`src/rtl/arm_mem_pkg.sv`:
```
// Shared types and constants for the MEM-stage external SRAM controller.
package arm_mem_pkg;

    // Transfer sequencing: idle, low half-word, high half-word, completion.
    typedef enum logic [1:0] {
        IDLE,
        LOW,
        HIGH,
        DONE
    } state_t;

    // External SRAM data bus width.
    localparam int SRAM_DATA_W = 16;

    // Byte address that maps onto SRAM word 0 unless overridden.
    localparam int BASE_ADDR_DEFAULT = 1024;

endpackage

```
`src/rtl/sram_wait_counter.sv`:
```
// Wait-state counter for one half-word phase: clears on phase entry,
// counts up while the phase is held, flags the final cycle of the phase.
module sram_wait_counter #(
    parameter int WAIT_CYCLES = 2
) (
    input  logic clk,
    input  logic rst,
    input  logic clear,
    input  logic inc,
    output logic last
);

    localparam int CNT_W = (WAIT_CYCLES > 1) ? $clog2(WAIT_CYCLES) : 1;

    logic [CNT_W-1:0] cnt_q;
    logic [CNT_W-1:0] cnt_d;

    // Next count: clear has priority over increment.
    always_comb begin
        // NOTE: every always_comb output gets a default first so no path leaves it unassigned (no latch).
        cnt_d = cnt_q;
        if (clear) begin
            cnt_d = '0;
        end else if (inc) begin
            cnt_d = cnt_q + 1'b1;
        end
    end

    // Count register with synchronous reset.
    always_ff @(posedge clk) begin
        // NOTE: sequential state uses non-blocking assignments so every flop samples pre-edge values.
        if (rst) begin
            cnt_q <= '0;
        end else begin
            cnt_q <= cnt_d;
        end
    end

    assign last = (cnt_q == CNT_W'(WAIT_CYCLES - 1));

endmodule

```
`src/rtl/sram_ctrl.sv`:
```
// MEM-stage data memory controller: splits a 32-bit access into two 16-bit
// SRAM accesses with programmable wait states, stalling the pipeline via ready.
module sram_ctrl
    import arm_mem_pkg::*;
#(
    parameter int WAIT_CYCLES = 2,
    parameter int BASE_ADDR   = BASE_ADDR_DEFAULT,
    parameter int SRAM_ADDR_W = 18
) (
    input  logic                   clk,
    input  logic                   rst,
    input  logic                   mem_read,
    input  logic                   mem_write,
    input  logic [31:0]            address,
    input  logic [31:0]            write_data,
    output logic [31:0]            read_data,
    output logic                   ready,
    output logic [SRAM_ADDR_W-1:0] sram_addr,
    output logic [SRAM_DATA_W-1:0] sram_dq_out,
    output logic                   sram_dq_oe,
    input  logic [SRAM_DATA_W-1:0] sram_dq_in,
    output logic                   sram_we_n
);

    localparam int WIDX_W = SRAM_ADDR_W - 1;

    state_t            state_q, state_d;
    logic              op_write_q, op_write_d;
    logic [WIDX_W-1:0] widx_q, widx_d;
    logic [31:0]       wdata_q, wdata_d;
    logic [31:0]       read_data_q, read_data_d;

    logic        req;
    logic [31:0] offset;
    logic        cnt_clear;
    logic        cnt_inc;
    logic        cnt_last;
    logic        unused_offset_bits;

    assign req    = mem_read | mem_write;
    assign offset = address - 32'(BASE_ADDR);

    // Byte-offset bits and wrapped-away upper bits do not reach the SRAM.
    assign unused_offset_bits = ^{offset[1:0], offset[31:SRAM_ADDR_W+1]};

    sram_wait_counter #(
        .WAIT_CYCLES(WAIT_CYCLES)
    ) u_wait_counter (
        .clk  (clk),
        .rst  (rst),
        .clear(cnt_clear),
        .inc  (cnt_inc),
        .last (cnt_last)
    );

    // Next-state logic: phase sequencing, request latching and read capture.
    always_comb begin
        state_d     = state_q;
        op_write_d  = op_write_q;
        widx_d      = widx_q;
        wdata_d     = wdata_q;
        read_data_d = read_data_q;
        cnt_clear   = 1'b1;
        cnt_inc     = 1'b0;
        case (state_q)
            IDLE: begin
                if (req) begin
                    state_d    = LOW;
                    op_write_d = mem_write;
                    widx_d     = offset[SRAM_ADDR_W:2];
                    wdata_d    = write_data;
                end
            end
            LOW: begin
                if (cnt_last) begin
                    state_d = HIGH;
                    if (!op_write_q) begin
                        read_data_d[15:0] = sram_dq_in;
                    end
                end else begin
                    cnt_clear = 1'b0;
                    cnt_inc   = 1'b1;
                end
            end
            HIGH: begin
                if (cnt_last) begin
                    state_d = DONE;
                    if (!op_write_q) begin
                        read_data_d[31:16] = sram_dq_in;
                    end
                end else begin
                    cnt_clear = 1'b0;
                    cnt_inc   = 1'b1;
                end
            end
            DONE: begin
                state_d = IDLE;
            end
            default: begin
                state_d = IDLE;
            end
        endcase
    end

    // Control state, operation type and loaded word, cleared by reset.
    always_ff @(posedge clk) begin
        if (rst) begin
            state_q     <= IDLE;
            op_write_q  <= 1'b0;
            read_data_q <= '0;
        end else begin
            state_q     <= state_d;
            op_write_q  <= op_write_d;
            read_data_q <= read_data_d;
        end
    end

    // Latched word index and store data for the transfer in flight.
    always_ff @(posedge clk) begin
        // NOTE: these datapath registers are left unreset; every bus use is gated by state, which is reset.
        widx_q  <= widx_d;
        wdata_q <= wdata_d;
    end

    // SRAM bus decode from registered state, counter and latched operation only.
    always_comb begin
        sram_addr   = '0;
        sram_dq_out = '0;
        sram_dq_oe  = 1'b0;
        sram_we_n   = 1'b1;
        case (state_q)
            LOW: begin
                sram_addr = {widx_q, 1'b0};
                if (op_write_q) begin
                    sram_dq_oe  = 1'b1;
                    sram_dq_out = wdata_q[15:0];
                    sram_we_n   = cnt_last;
                end
            end
            HIGH: begin
                sram_addr = {widx_q, 1'b1};
                if (op_write_q) begin
                    sram_dq_oe  = 1'b1;
                    sram_dq_out = wdata_q[31:16];
                    sram_we_n   = cnt_last;
                end
            end
            default: begin
                sram_addr = '0;
            end
        endcase
    end

    assign ready     = ((state_q == IDLE) && !req) || (state_q == DONE);
    assign read_data = read_data_q;

endmodule

```
`config.mk`:
```
export PLATFORM = asap7
export DESIGN_NAME = sram_ctrl
export DESIGN_NICKNAME = d
export VERILOG_FILES = /design/src/rtl/arm_mem_pkg.sv /design/src/rtl/sram_wait_counter.sv /design/src/rtl/sram_ctrl.sv
export SDC_FILE = /design/constraint.sdc
export NUM_CORES = 1
export LEC_CHECK = 0
export BUFFER_PORTS_ARGS = -buffer_cell BUFx2_ASAP7_75t_R
export CAP_MARGIN = 10
export CELL_PAD_IN_SITES_DETAIL_PLACEMENT = 0
export CELL_PAD_IN_SITES_GLOBAL_PLACEMENT = 2
export CORE_MARGIN = 1
export CORE_UTILIZATION = 29
export CORNER = BC
export DETAILED_ROUTE_END_ITERATION = 16
export PLACE_DENSITY_LB_ADDON = 0.1
export SETUP_SLACK_MARGIN = 5.0
export SKIP_LAST_GASP = 1
export SYNTH_ARGS = -nofsm -noshare
export SYNTH_HDL_FRONTEND = slang
export SYNTH_SLANG_ARGS = --single-unit
```
`constraint.sdc`:
```
# times in ps, capacitances in fF
create_clock -name clk -period 142 [get_ports clk]
set_clock_uncertainty 5 [all_clocks]
set_input_delay 14.2 -clock clk [delete_from_list [all_inputs] [get_ports clk]]
set_output_delay 14.2 -clock clk [all_outputs]
set_load 2 [all_outputs]
```
======== Word-level counts from Yosys, hierarchy flattened ========
Cells that the tools add are included.
storage, ports and cells
  input bits .............................. 84
  register bits after elaboration ......... 85
  output and inout port bits .............. 69
  word-level logic and storage cells ...... 43
operators by class
  add/sub/neg operators ................... 2
  equal/unequal tests ..................... 6
  reduce and logical (&&, ||, !) cells .... 10
  mux-type cells .......................... 16
  bitwise operators ....................... 2
operator list
  kind                      number
  $pmux W18 S2              1
  $mux W16                  2
  $pmux W16 S2              1
  $sub A19 B11 Y19 const B  1
  $reduce_and A3 Y1         3
  $mux W1                   8
  $pmux W2 S4               1
  $mux W2                   3
  $eq A2 B2 Y1 const B      2
  $ne A2 B1 Y1 const B      2
  $reduce_or A2 Y1          2
  $eq A2 B1 Y1 const B      1
  $logic_not A2 Y1          1
  $ne A2 B2 Y1 const B      1
  $reduce_and A2 Y1         1
  $add A1 B1 Y1 const B     1
  $logic_and A1 B1 Y1       1
  $logic_not A1 Y1          1
  $logic_or A1 B1 Y1        1
  $not A1 Y1                1
  $or A1 B1 Y1              1

======== Longest topological paths before layout ========
Gate-level depths: netlist (run 1).
  word-level depth ........................ 4
  depth in mapped cells ................... 6
  depth with buffers taken out ............ 3

======== Modules after synthesis ========
A second synthesis (run 1) with hierarchy kept.
unflattened totals
  cells, all modules ...................... 450
  area, all modules ....................... 60.084 sq um
by module, submodules not included
  module             area each (sq um)  sequential area each (sq um)  cells an instance  instances
  sram_ctrl          59.414             24.494                        446                1
  sram_wait_counter  0.671              0.292                         4                  1

======== Least setup slack after synthesis (run 1) ========
No wires, ideal clock.
  path kind ............................... flip-flop to flip-flop
  start ................................... register u_wait_counter.cnt_q (netlist: u_wait_counter.last)
  end ..................................... register read_data_q[20] (netlist: read_data[20])
  cell stages (with the launch flop) ...... 6
  setup time .............................. 15.2 ps
  data required time ...................... 121.8 ps
  path slack .............................. -21.6 ps
  arrival ................................. 143.4 ps
  clock period less this slack ............ 163.6 ps
  cells stage by stage .................... DFFHQNx1 -> BUFx3 -> INVx1 -> AND4x1 -> BUFx3 -> OA211x2
between the ends
  word-level cells in the longest chain between the ends .. 1
ends and longest elaborated chain
  what                         line                     source
  from (decl)                  sram_wait_counter.sv:15  logic [CNT_W-1:0] cnt_q;
  from (signal assigned)       sram_wait_counter.sv:35  cnt_q <= cnt_d;
  $reduce_and A3 Y1 (no line)  -
  to (signal assigned)         sram_ctrl.sv:114         read_data_q <= read_data_d;
  to (decl)                    sram_ctrl.sv:31          logic [31:0] read_data_q, read_data_d;
Every way passes these cells.
A chain may end at the register's enable or synchronous reset.

======== Worst setup path in the final report (run 1) ========
  start ................................... register state_q[0]
  end ..................................... output port sram_addr[11]
between the ends
  word-level cells in the longest chain between the ends .. 2
ends and longest elaborated chain
  what                                          line              source
  from (decl)                                   sram_ctrl.sv:27   state_t state_q, state_d;
  from (signal assigned)                        sram_ctrl.sv:112  state_q <= state_d;
  $eq A2 B2 Y1 or $eq A2 B1 Y1 (tied branches)  sram_ctrl.sv:131  case (state_q)
  $pmux W18 S2 (*)                              sram_ctrl.sv:131
  to (decl)                                     sram_ctrl.sv:18   output logic [SRAM_ADDR_W-1:0] sram_addr,
Mark *: on every way between the ends. The rest lies on a longest branch, timed or not.

==> results by group, run 1 <==
Synth
  – Gate Count Post-Synth: 444
  – Ys Warns: 1
  – Seq/Total Area, Yosys: 0.4250
  – Async SR Flop Fraction: 0
  – Register bit total from synthesis: 85
  – Most used DFF post-synth: DFFHQNx1
  – Synth Net Count: 528
  – Synth cell types: 28
  – Mapped cell area: 58.32 sq um
  – Post-synthesis area per instance: 0.1314 sq um

Clock network
  – Sink Count: 85
  – CTS root buf: BUFx4
  – Num CTS Buffers: 9
  – Clock transition at path regs: 20 ps
  – CTS tree: done
  – H-tree lvl count: 3
  – Clock buffer depth: 2
  – Worst-Skew Late Latency: 48 ps

GRT
  – Gr usage total: 0.07447
  – Vias in the first global route: 5178
  – Total gr overflow: 0
  – Pin count of the biggest net entering global routing: 30
  – First-pass GRT wire length: 2500 um

STA
  – Count of final setup violators: 120
  – Max frequency: 4.657 GHz
  – Worst-Margin Slew: 83.15 ps
  – Worst hold slack: 3.205 ps
  – Worst setup margin: -72.74 ps
  – Final Slew Violations: 0
  – Crit share post-route: 1.512
  – Rel. slew slack: 0.7402
  – Final Hold Fails: 0
  – RSZ-0062 raised after global routing: true
  – Minimum clock period: 214.7 ps
  – Setup_tns: -4499 ps

Cells and area
  – Area of the multi-input gates: 30.43 sq um
  – Area Overhead vs Synth: 63.18%
  – Leading cell type in the layout, fill and taps excluded: BUFx2
  – Leading cell types in the layout, fill and taps excluded: BUFx2, BUFx3, DFFHQNx1
  – Fillcell total: 1067
  – Ant diodes: 0
  – Non-Filler Instances: 897
  – Share of layout cells above drive strength 1: 0.6204
  – Core Util, Final: 0.4791
  – FF/Latch Area: 24.80 sq um
  – Design area: 95.16 sq um
  – Final #Nets: 872

Status
  – Run status: finished, violations left
  – Failing checks: setup timing

Worst setup path
  – Worst EP required: 123 ps
  – WS Path Type: reg2out
  – Worst-path maximum fanout: 6
  – CP startpoint: state_q[0]
  – Crit. End Element: output pin
  – Crit start category: flip-flop
  – RR Startpoint: state_q[0]
  – Data arrival, critical path: 196 ps
  – Worst R2R Path Depth: 5

Floorplan
  – Die Area: 261.8 sq um
  – Starting Density: 0.2936
  – Row cnt: 52
  – Die span in y: 16.18 um
  – DIE WIDTH: 16.18 um
  – Ports: 153
  – Core Region: 198.6 sq um

Detailed routing
  – DRT antenna net count: 0
  – DR vias/cell: 5.886
  – Starting DRC count in detailed routing: 124
  – WL M3: 778 um
  – M4 wire length: 118 um
  – Via count: 5280
  – Routed wire per std cell: 1.813 um
  – Routed WL: 1626 um
  – DRT M2 WL: 654 um
  – DR pass1 iterations: 4
  – Remaining routing DRC violations: 0

Hold path
  – Class of the worst hold path: in2reg
  – Hold path depth: 5
  – Worst Min Path Start: mem_write

Power
  – Total power: 2.902 mW
  – Pleak: 61.48 nW
  – PD cells: 30490 mW/mm^2
  – Peak VDD IR: 7.192 mV

Place
  – Placer Congestion: 0.5394
  – Placed Instance Area: 72.89 sq um
  – IO buf count: 137
  – Detail Placement HPWL: 1120 um
  – Setup Slack @ Placement: -21.62 ps
  – Placed cell count: 693

Run
  – MaxCap Viol Count: 0
==> logic make-up (layout without fill, tap and decap cells) <==
kind of cell	after synthesis	count (layout)	share of synthesized area
AND/OR/NAND/NOR	147	148	0.2342
AO/OA/AOI/OAI	110	110	0.2203
buffers and inverters	98	446	0.1095
flip-flops	85	85	0.4250
XOR/XNOR	4	4	0.01100
==> layout make-up <==
class | instances | share of cell area
multi-input combinational | 262 | 0.3197
clock inverter | 2 | 0.001839
inverter | 58 | 0.02773
timing repair buffer | 372 | 0.3342
sequential | 85 | 0.2606
tap | 104 | 0.03187
clock buffer | 14 | 0.02405
==> state kept, by name (all words and copies together), names as in the netlist <==
name,count
u_wait_counter.last,1
read_data,32
op_write_q,1
wdata_q,32
widx_q,17
state_q,2
==> worst paths after layout <==
path,slack [ps],endpoint
setup reg to reg,-34,read_data[1]
setup / recovery,-73,sram_addr[11]
hold / removal,3,op_write_q
hold reg to reg,32,widx_q[14]
==> power breakdown <==
| group | switching (mW) | internal (mW) |
|---|---|---|
| registers | 0.129 | 1.08 |
| logic | 0.392 | 0.519 |
| clock network | 0.338 | 0.443 |
| total | 0.858 | 2.04 |
==> worst max-delay path, stage by stage, from the launching register on <==
cell and delay, ps:
DFFHQNx2 51, BUFx3 17, XNOR2x2 33, BUFx6f 21, NOR2x1 9, BUFx3 14
==> synthesized netlist by cell type, types with 4 or more instances <==
cell type,n,share of area
DFFHQNx1,85,0.43
NOR2x1,61,0.092
INVx1,57,0.043
OR3x1,35,0.053
AO21x1,32,0.048
BUFx2,24,0.030
AOI21x1,20,0.040
OA211x2,18,0.036
AND4x1,17,0.030
OR5x1,17,0.034
AOI211x1,16,0.048
AO21x2,10,0.017
BUFx3,6,0.0090
OA21x2,6,0.011
AND2x2,5,0.0075
BUFx4f,5,0.010
OAI21x1,4,0.0080
OR4x1,4,0.0070
XNOR2x2,4,0.011
==> layer usage <==
layer	vias up	track usage	share of wire
M6	0	0	0
M1	2208	-	-
M3	281	0.1479	0.48
M2	2708	0.1630	0.40
M4	83	0.02480	0.073
M5	0	0.02792	0.047
M7	-	0	0
==> what timing repair did <==
action / CTS / global route
pin swaps: 6 / 17
endpoints found under the hold margin: 82 / 11
resized for setup: 93 / 51
endpoints found under the setup margin: 121 / 144
setup buffers: 5 / 17
hold buffers: 145 / 11
cloned: 9 / 2
(Power assumes the default switching activity.)
==> run 2, diff against run 1 <==
--- a/config.mk
+++ b/config.mk
@@ -5,6 +5,7 @@
 export SDC_FILE = /design/constraint.sdc
 export NUM_CORES = 1
 export LEC_CHECK = 0
+export ABC_AREA = 1
 export BUFFER_PORTS_ARGS = -buffer_cell BUFx2_ASAP7_75t_R
 export CAP_MARGIN = 10
 export CELL_PAD_IN_SITES_DETAIL_PLACEMENT = 0
==> run 2 against run 1 <==
  * The flow still finishes with violations (setup timing)
  * Worst hold slack improved by 0.38 ps
  * Global-route usage fell by 0.52 points
  * Sequential cell count did not move
  * Highest routed layer unchanged
  * Utilization rose by 3.3 points
  * Largest cell class unchanged
  * Critical path type unchanged
  * Final area rose by 2.5%
  * Area after synthesis fell by 4.4%
  * Synthesized cell count fell by 6.3%
==> results by group, run 2 <==
Status
  – Run status: finished, violations left
  – Failing checks: setup timing

Synth
  – Most used DFF post-synth: DFFHQNx1
  – Mapped cell area: 55.75 sq um
  – Register bit total from synthesis: 85
  – Complex-gate fraction of the synthesized area: 0.2686
  – Async SR Flop Fraction: 0
  – Synth cell count leaders: DFFHQNx1, NOR2x1, AO21x1
  – Synth Net Count: 500
  – Ys Warns: 1
  – Adder-cell share of the synthesized area: 0
  – Most frequent cell after synthesis: DFFHQNx1
  – Post-synthesis area per instance: 0.1340 sq um
  – Seq/Total Area, Yosys: 0.4446
  – Area leader, netlist: DFFHQNx1
  – Simple-Gate Fraction of Synth Area: 0.1956
  – Ranking of synthesized cells by area: DFFHQNx1, NOR2x1, AOI21x1
  – XOR/XNOR Fraction of Synth Area: 0.008630
  – Largest family of logic cells by synthesized area: compound AO/OA/AOI/OAI gates
  – Gate Count Post-Synth: 416
  – Synth cell types: 28
  – Synth top area share: 0.4446

Power
  – PD cells: 27770 mW/mm^2
  – Peak VDD IR: 7.921 mV
  – Switching pwr: 842.9 uW
  – Logic gate share of total power: 0.322
  – Flop pwr share: 0.448
  – Pint: 1.866 mW
  – Pleak: 67.67 nW
  – Clock power share: 0.230
  – Sw frac: 0.3112
  – Total power: 2.709 mW

GRT
  – Total gr overflow: 0
  – Gr usage total: 0.06926
  – Vias in the first global route: 5001
  – Pin count of the biggest net entering global routing: 21
  – First-pass GRT wire length: 2223 um

Cells and area
  – Design area: 97.53 sq um
  – Share of layout cells above drive strength 1: 0.6942
  – Non-Filler Instances: 926
  – Ant diodes: 0
  – Area Overhead vs Synth: 74.92%
  – Final #Nets: 903
  – Leading cell types in the layout, fill and taps excluded: BUFx2, BUFx3, DFFHQNx1
  – Leading cell type in the layout, fill and taps excluded: BUFx2

STA
  – Rel. slew slack: 0.8547
  – Crit share post-route: 1.564
  – Count of final setup violators: 121
  – Final Slew Violations: 0
  – Max frequency: 4.503 GHz
  – Final Hold Fails: 0
  – Worst-Margin Slew: 46.50 ps
  – Worst setup margin: -80.09 ps
  – RSZ-0062 raised after global routing: true
  – Minimum clock period: 222.1 ps
  – Worst hold slack: 3.589 ps

Detailed routing
  – DR vias/cell: 5.353
  – Remaining routing DRC violations: 0
  – Routed wire per std cell: 1.545 um
  – DR pass1 iterations: 4
  – DRT antenna net count: 0
  – Via count: 4957
  – Starting DRC count in detailed routing: 82
  – Routed WL: 1431 um

Hold path
  – Worst Min Path Start: address[15]
  – Class of the worst hold path: in2reg

Worst setup path
  – CP startpoint: state_q[0]
  – Crit start category: flip-flop
  – WS Path Type: reg2out
  – Worst EP required: 123 ps
  – Data arrival, critical path: 203 ps
  – Crit. End Element: output pin
  – Worst-path maximum fanout: 6
  – RR Startpoint: state_q[0]

Place
  – IO buf count: 137
  – Placer Congestion: 0.5394
  – Detail Placement HPWL: 979.6 um
  – Placed Instance Area: 73.44 sq um
  – Placed cell count: 669

Clock network
  – Clock transition at path regs: 20 ps
  – Num CTS Buffers: 9
  – CTS root buf: BUFx4
  – H-tree lvl count: 3
  – Worst-Skew Late Latency: 48 ps
  – CTS tree: done
  – Clock buffer depth: 2
  – Sink Count: 85

Run
  – MaxCap Viol Count: 0

Floorplan
  – Die span in y: 15.87 um
  – Ports: 153
  – Starting Density: 0.2929
  – Die Area: 251.7 sq um
  – DIE WIDTH: 15.87 um
  – Core Region: 190.4 sq um
  – Row cnt: 51
run 2: cell types whose count changed after synthesis, moves of 15 or more:
| cell | before | now |
|---|---|---|
| AOI21x1 | 20 | 37 |
| AND2x2 | 5 | 26 |
| AO21x1 | 32 | 47 |
| BUFx2 | 24 | 9 |
| OA211x2 | 18 | 1 |
| OR3x1 | 35 | 0 |
| OR5x1 | 17 | 0 |
| AOI211x1 | 16 | 0 |
| OAI22x1 | 0 | 16 |
| OA21x2 | 6 | 33 |
| AND4x1 | 17 | 0 |
run 2: metal layers:
| layer | wire (um) | track usage | vias to the layer above | part of all wire |
|---|---|---|---|---|
| M1 | - | - | 2146 | - |
| M2 | 600 | 0.1563 | 2524 | 0.42 |
| M3 | 646 | 0.1303 | 201 | 0.45 |
| M4 | 101 | 0.02281 | 86 | 0.071 |
| M5 | 83 | 0.03110 | 0 | 0.058 |
| M6 | 0 | 0 | 0 | 0 |
| M7 | 0 | 0 | - | 0 |
run 2: what timing repair did:
action / 4_1_cts / 5_1_grt
pin swaps: 8 / 7
gates resized for setup: 77 / 35
endpoints found under the setup margin: 148 / 151
setup buffers: 32 / 13
hold endpoints to repair: 84 / 42
gates cloned: 9 / 1
hold buffers: 147 / 41
run 2: area by class of cell:
class	instances	area, sq um
Clock inverter	4	0.3353
Tap cell	102	2.974
Fill cell	1071	92.83
Timing Repair Buffer	416	35.84
Multi-Input combinational cell	256	29.45
Clock buffer	12	1.545
Sequential cell	85	24.82
Inverter	51	2.566
run 2: kinds of logic after synthesis:
kind of cell,after synthesis
AO/OA/AOI/OAI,140
buffers and inverters,75
flip-flops,85
AND/OR/NAND/NOR,113
XOR/XNOR,3
run 2: power groups by stage:
| stage | clock [mW] | sequential (mW) | combinational [mW] |
|---|---|---|---|
| 6_report | 0.624 | 1.21 | 0.871 |
| 3_5_place_dp | 0 | 1.25 | 0.625 |
| 5_1_grt | 0.665 | 1.22 | 0.910 |
| 2_1_floorplan | 0 | 1.24 | 0.489 |
| 4_1_cts | 0.642 | 1.21 | 0.824 |
| 3_3_place_gp | 0 | 1.25 | 0.623 |
run 2: worst paths after layout:
check,end,slack (ps),cells after the start
setup / recovery,sram_addr[7],-80,8
hold / removal,widx_q[13],4,5
setup reg to reg,read_data[24],-40,8
hold reg to reg,widx_q[13],32,1
run 2: critical path, cell delays in order (launching register included):
cell	delay [ps]
DFFHQNx2	57
INVx4	10
NOR2x2	12
INVx6	10
NAND2x2	11
INVx5	11
BUFx12f	16
NOR2x2	7
BUFx3	15
run 2: through the flow:
stage	TNS (ps)	setup slack, ps	util
6_report	-5197	-80.09	0.5123
5_1_grt	-5971	-89.50	0.5123
4_1_cts	-5582	-83.83	0.4856
3_5_place_dp	-2889	-31.13	0.3858
3_3_place_gp	-2688	-28.43	0.3858
2_1_floorplan	-2105	-24.10	-
==> run 3, diff against run 2 <==
--- a/config.mk
+++ b/config.mk
@@ -6,12 +6,13 @@
 export NUM_CORES = 1
 export LEC_CHECK = 0
 export ABC_AREA = 1
-export BUFFER_PORTS_ARGS = -buffer_cell BUFx2_ASAP7_75t_R
+export BUFFER_PORTS_ARGS = -buffer_cell BUFx4_ASAP7_75t_R
 export CAP_MARGIN = 10
 export CELL_PAD_IN_SITES_DETAIL_PLACEMENT = 0
-export CELL_PAD_IN_SITES_GLOBAL_PLACEMENT = 2
+export CELL_PAD_IN_SITES_GLOBAL_PLACEMENT = 1
+export CORE_ASPECT_RATIO = 0.8
 export CORE_MARGIN = 1
-export CORE_UTILIZATION = 29
+export CORE_UTILIZATION = 35
 export CORNER = BC
 export DETAILED_ROUTE_END_ITERATION = 16
 export PLACE_DENSITY_LB_ADDON = 0.1
==> run 3 against run 2 <==
  * The flow still finishes with violations (setup timing)
  * Utilization rose by 11 points
  * Die area shrank 15%
  * Global-route usage up 1.0 points
  * Final area fell by 0.48%
  * Clock power shrank 11%
  * Register-to-register slack improved by 2 ps
  * Routed wire length fell by 3.4%
  * Count of clock-buffer cells in the layout unchanged
  * Sequential power about the same
  * Fmax fell by 0.87%
  * Largest cell class unchanged
==> results by group, run 3 (synthesized netlist as in run 2, its figures left out) <==
Cells and area
  – Ant diodes: 0
  – Fillcell total: 823
  – Leading cell type in the layout, fill and taps excluded: BUFx2
  – Final #Nets: 871
  – Share of layout cells above drive strength 1: 0.6726
  – Core Util, Final: 0.6245
  – Area Overhead vs Synth: 74.08%
  – Design area: 97.06 sq um
  – Leading cell types in the layout, fill and taps excluded: BUFx2, BUFx4, DFFHQNx1

STA
  – Final Slew Violations: 0
  – Worst setup margin: -82.04 ps
  – Count of final setup violators: 120
  – Worst-Margin Slew: 45.11 ps
  – Minimum clock period: 224.0 ps
  – Rel. slew slack: 0.8590
  – Crit share post-route: 1.578
  – RSZ-0062 raised after global routing: true
  – Worst hold slack: 2.725 ps
  – Max frequency: 4.463 GHz
  – Final Hold Fails: 0

Run
  – MaxCap Viol Count: 0

Hold path
  – Hold path endpoint: wdata_q[27]
  – Worst Min Path Start: write_data[27]
  – Class of the worst hold path: in2reg
  – Hold path depth: 4

Floorplan
  – Die Area: 214.1 sq um
  – Starting Density: 0.3587
  – Die span in y: 13.29 um
  – DIE WIDTH: 16.11 um
  – Ports: 153
  – Core Region: 155.4 sq um
  – Row cnt: 41

Detailed routing
  – DR pass1 iterations: 2
  – Starting DRC count in detailed routing: 67
  – DR vias/cell: 5.670
  – Remaining routing DRC violations: 0
  – DRT antenna net count: 0
  – Routed wire per std cell: 1.583 um
  – Routed WL: 1382 um
  – Via count: 4950

GRT
  – Pin count of the biggest net entering global routing: 17
  – Gr usage total: 0.07926
  – Vias in the first global route: 4881
  – Total gr overflow: 0
  – First-pass GRT wire length: 2223 um

Worst setup path
  – Worst-path maximum fanout: 10
  – Worst reg2reg setup slack: -38 ps
  – WS Path Type: reg2out
  – Worst EP required: 123 ps
  – Data arrival, critical path: 205 ps
  – RR Startpoint: state_q[0]
  – Worst reg2reg endpoint: read_data[21]
  – Crit. End Element: output pin
  – CP startpoint: state_q[0]
  – Worst R2R Path Depth: 8
  – Crit start category: flip-flop

Clock network
  – H-tree lvl count: 3
  – Worst-Skew Late Latency: 48 ps
  – CTS root buf: BUFx4
  – Clock transition at path regs: 19 ps
  – Sink Count: 85
  – Clock buffer depth: 2
  – CTS tree: done
  – Num CTS Buffers: 9

Power
  – Clock power share: 0.211
  – Pint: 1.831 mW
  – Logic gate share of total power: 0.330
  – Flop pwr share: 0.460
  – Sw frac: 0.3060
  – PD cells: 27180 mW/mm^2
  – Pleak: 68.83 nW
  – Peak VDD IR: 11.68 mV
  – Switching pwr: 807.2 uW
  – Total power: 2.638 mW

Status
  – Failing checks: setup timing
  – Run status: finished, violations left

Place
  – Placer Congestion: 0.5428
  – Setup Slack @ Placement: -34.60 ps
  – Placed Instance Area: 76.53 sq um
  – Detail Placement HPWL: 908.4 um
  – IO buf count: 137
-- run 3: power by group through the flow --
stage | clock [mW] | sequential, mW | combinational (mW)
2_1_floorplan | 0 | 1.24 | 0.489
3_3_place_gp | 0 | 1.25 | 0.666
5_1_grt | 0.589 | 1.22 | 0.905
4_1_cts | 0.567 | 1.21 | 0.849
6_report | 0.556 | 1.21 | 0.869
3_5_place_dp | 0 | 1.25 | 0.669
-- run 3: worst max-delay path: stages (launching register included) --
cell	delay, ps
DFFHQNx2	57
INVx4	10
NOR2x2	12
INVx6	9
BUFx6f	17
OAI22x1	11
AND2x2	16
BUFx4	18
-- run 3: worst max path at each step --
stage	slack (ps)	end
2_1_floorplan	-24	sram_dq_out[10]
3_3_place_gp	-33	widx_q[8]
3_5_place_dp	-35	widx_q[8]
4_1_cts	-83	sram_addr[15]
5_1_grt	-90	sram_dq_out[11]
6_report	-82	sram_dq_out[10]
-- run 3: cell type report --
cell class	instances	area, sq um	area share
repair buffers	383	36.58	0.3769
well taps	82	2.391	0.02464
flip-flops and latches	85	24.82	0.2557
clock inverters	3	0.2187	0.002253
multi-input cells	257	29.19	0.3007
inverters	51	2.479	0.02554
clock buffers	12	1.385	0.01427
-- run 3: timing repair --
item | in CTS | in global routing
setup buffers | 36 | 8
endpoints found under the setup margin | 152 | 151
pin swaps | 3 | 29
hold endpoints to repair | 82 | 24
hold buffers | 134 | 24
gates cloned | 12 | 0
gates resized for setup | 67 | 28
-- run 3: per-layer routing --
layer | vias to the layer above | track usage | wire, um
M7 | - | 0 | 0
M6 | 0 | 0 | 0
M5 | 2 | 0.02901 | 72
M4 | 87 | 0.03401 | 103
M3 | 217 | 0.1465 | 634
M2 | 2562 | 0.1810 | 571
M1 | 2082 | - | -
-- run 3: metrics by stage --
step	TNS (ps)	cells
after floorplan	-2105	416
after global placement	-3061	646
after detailed placement	-3153	646
after CTS	-5173	841
after global routing	-6040	873
final	-5415	873
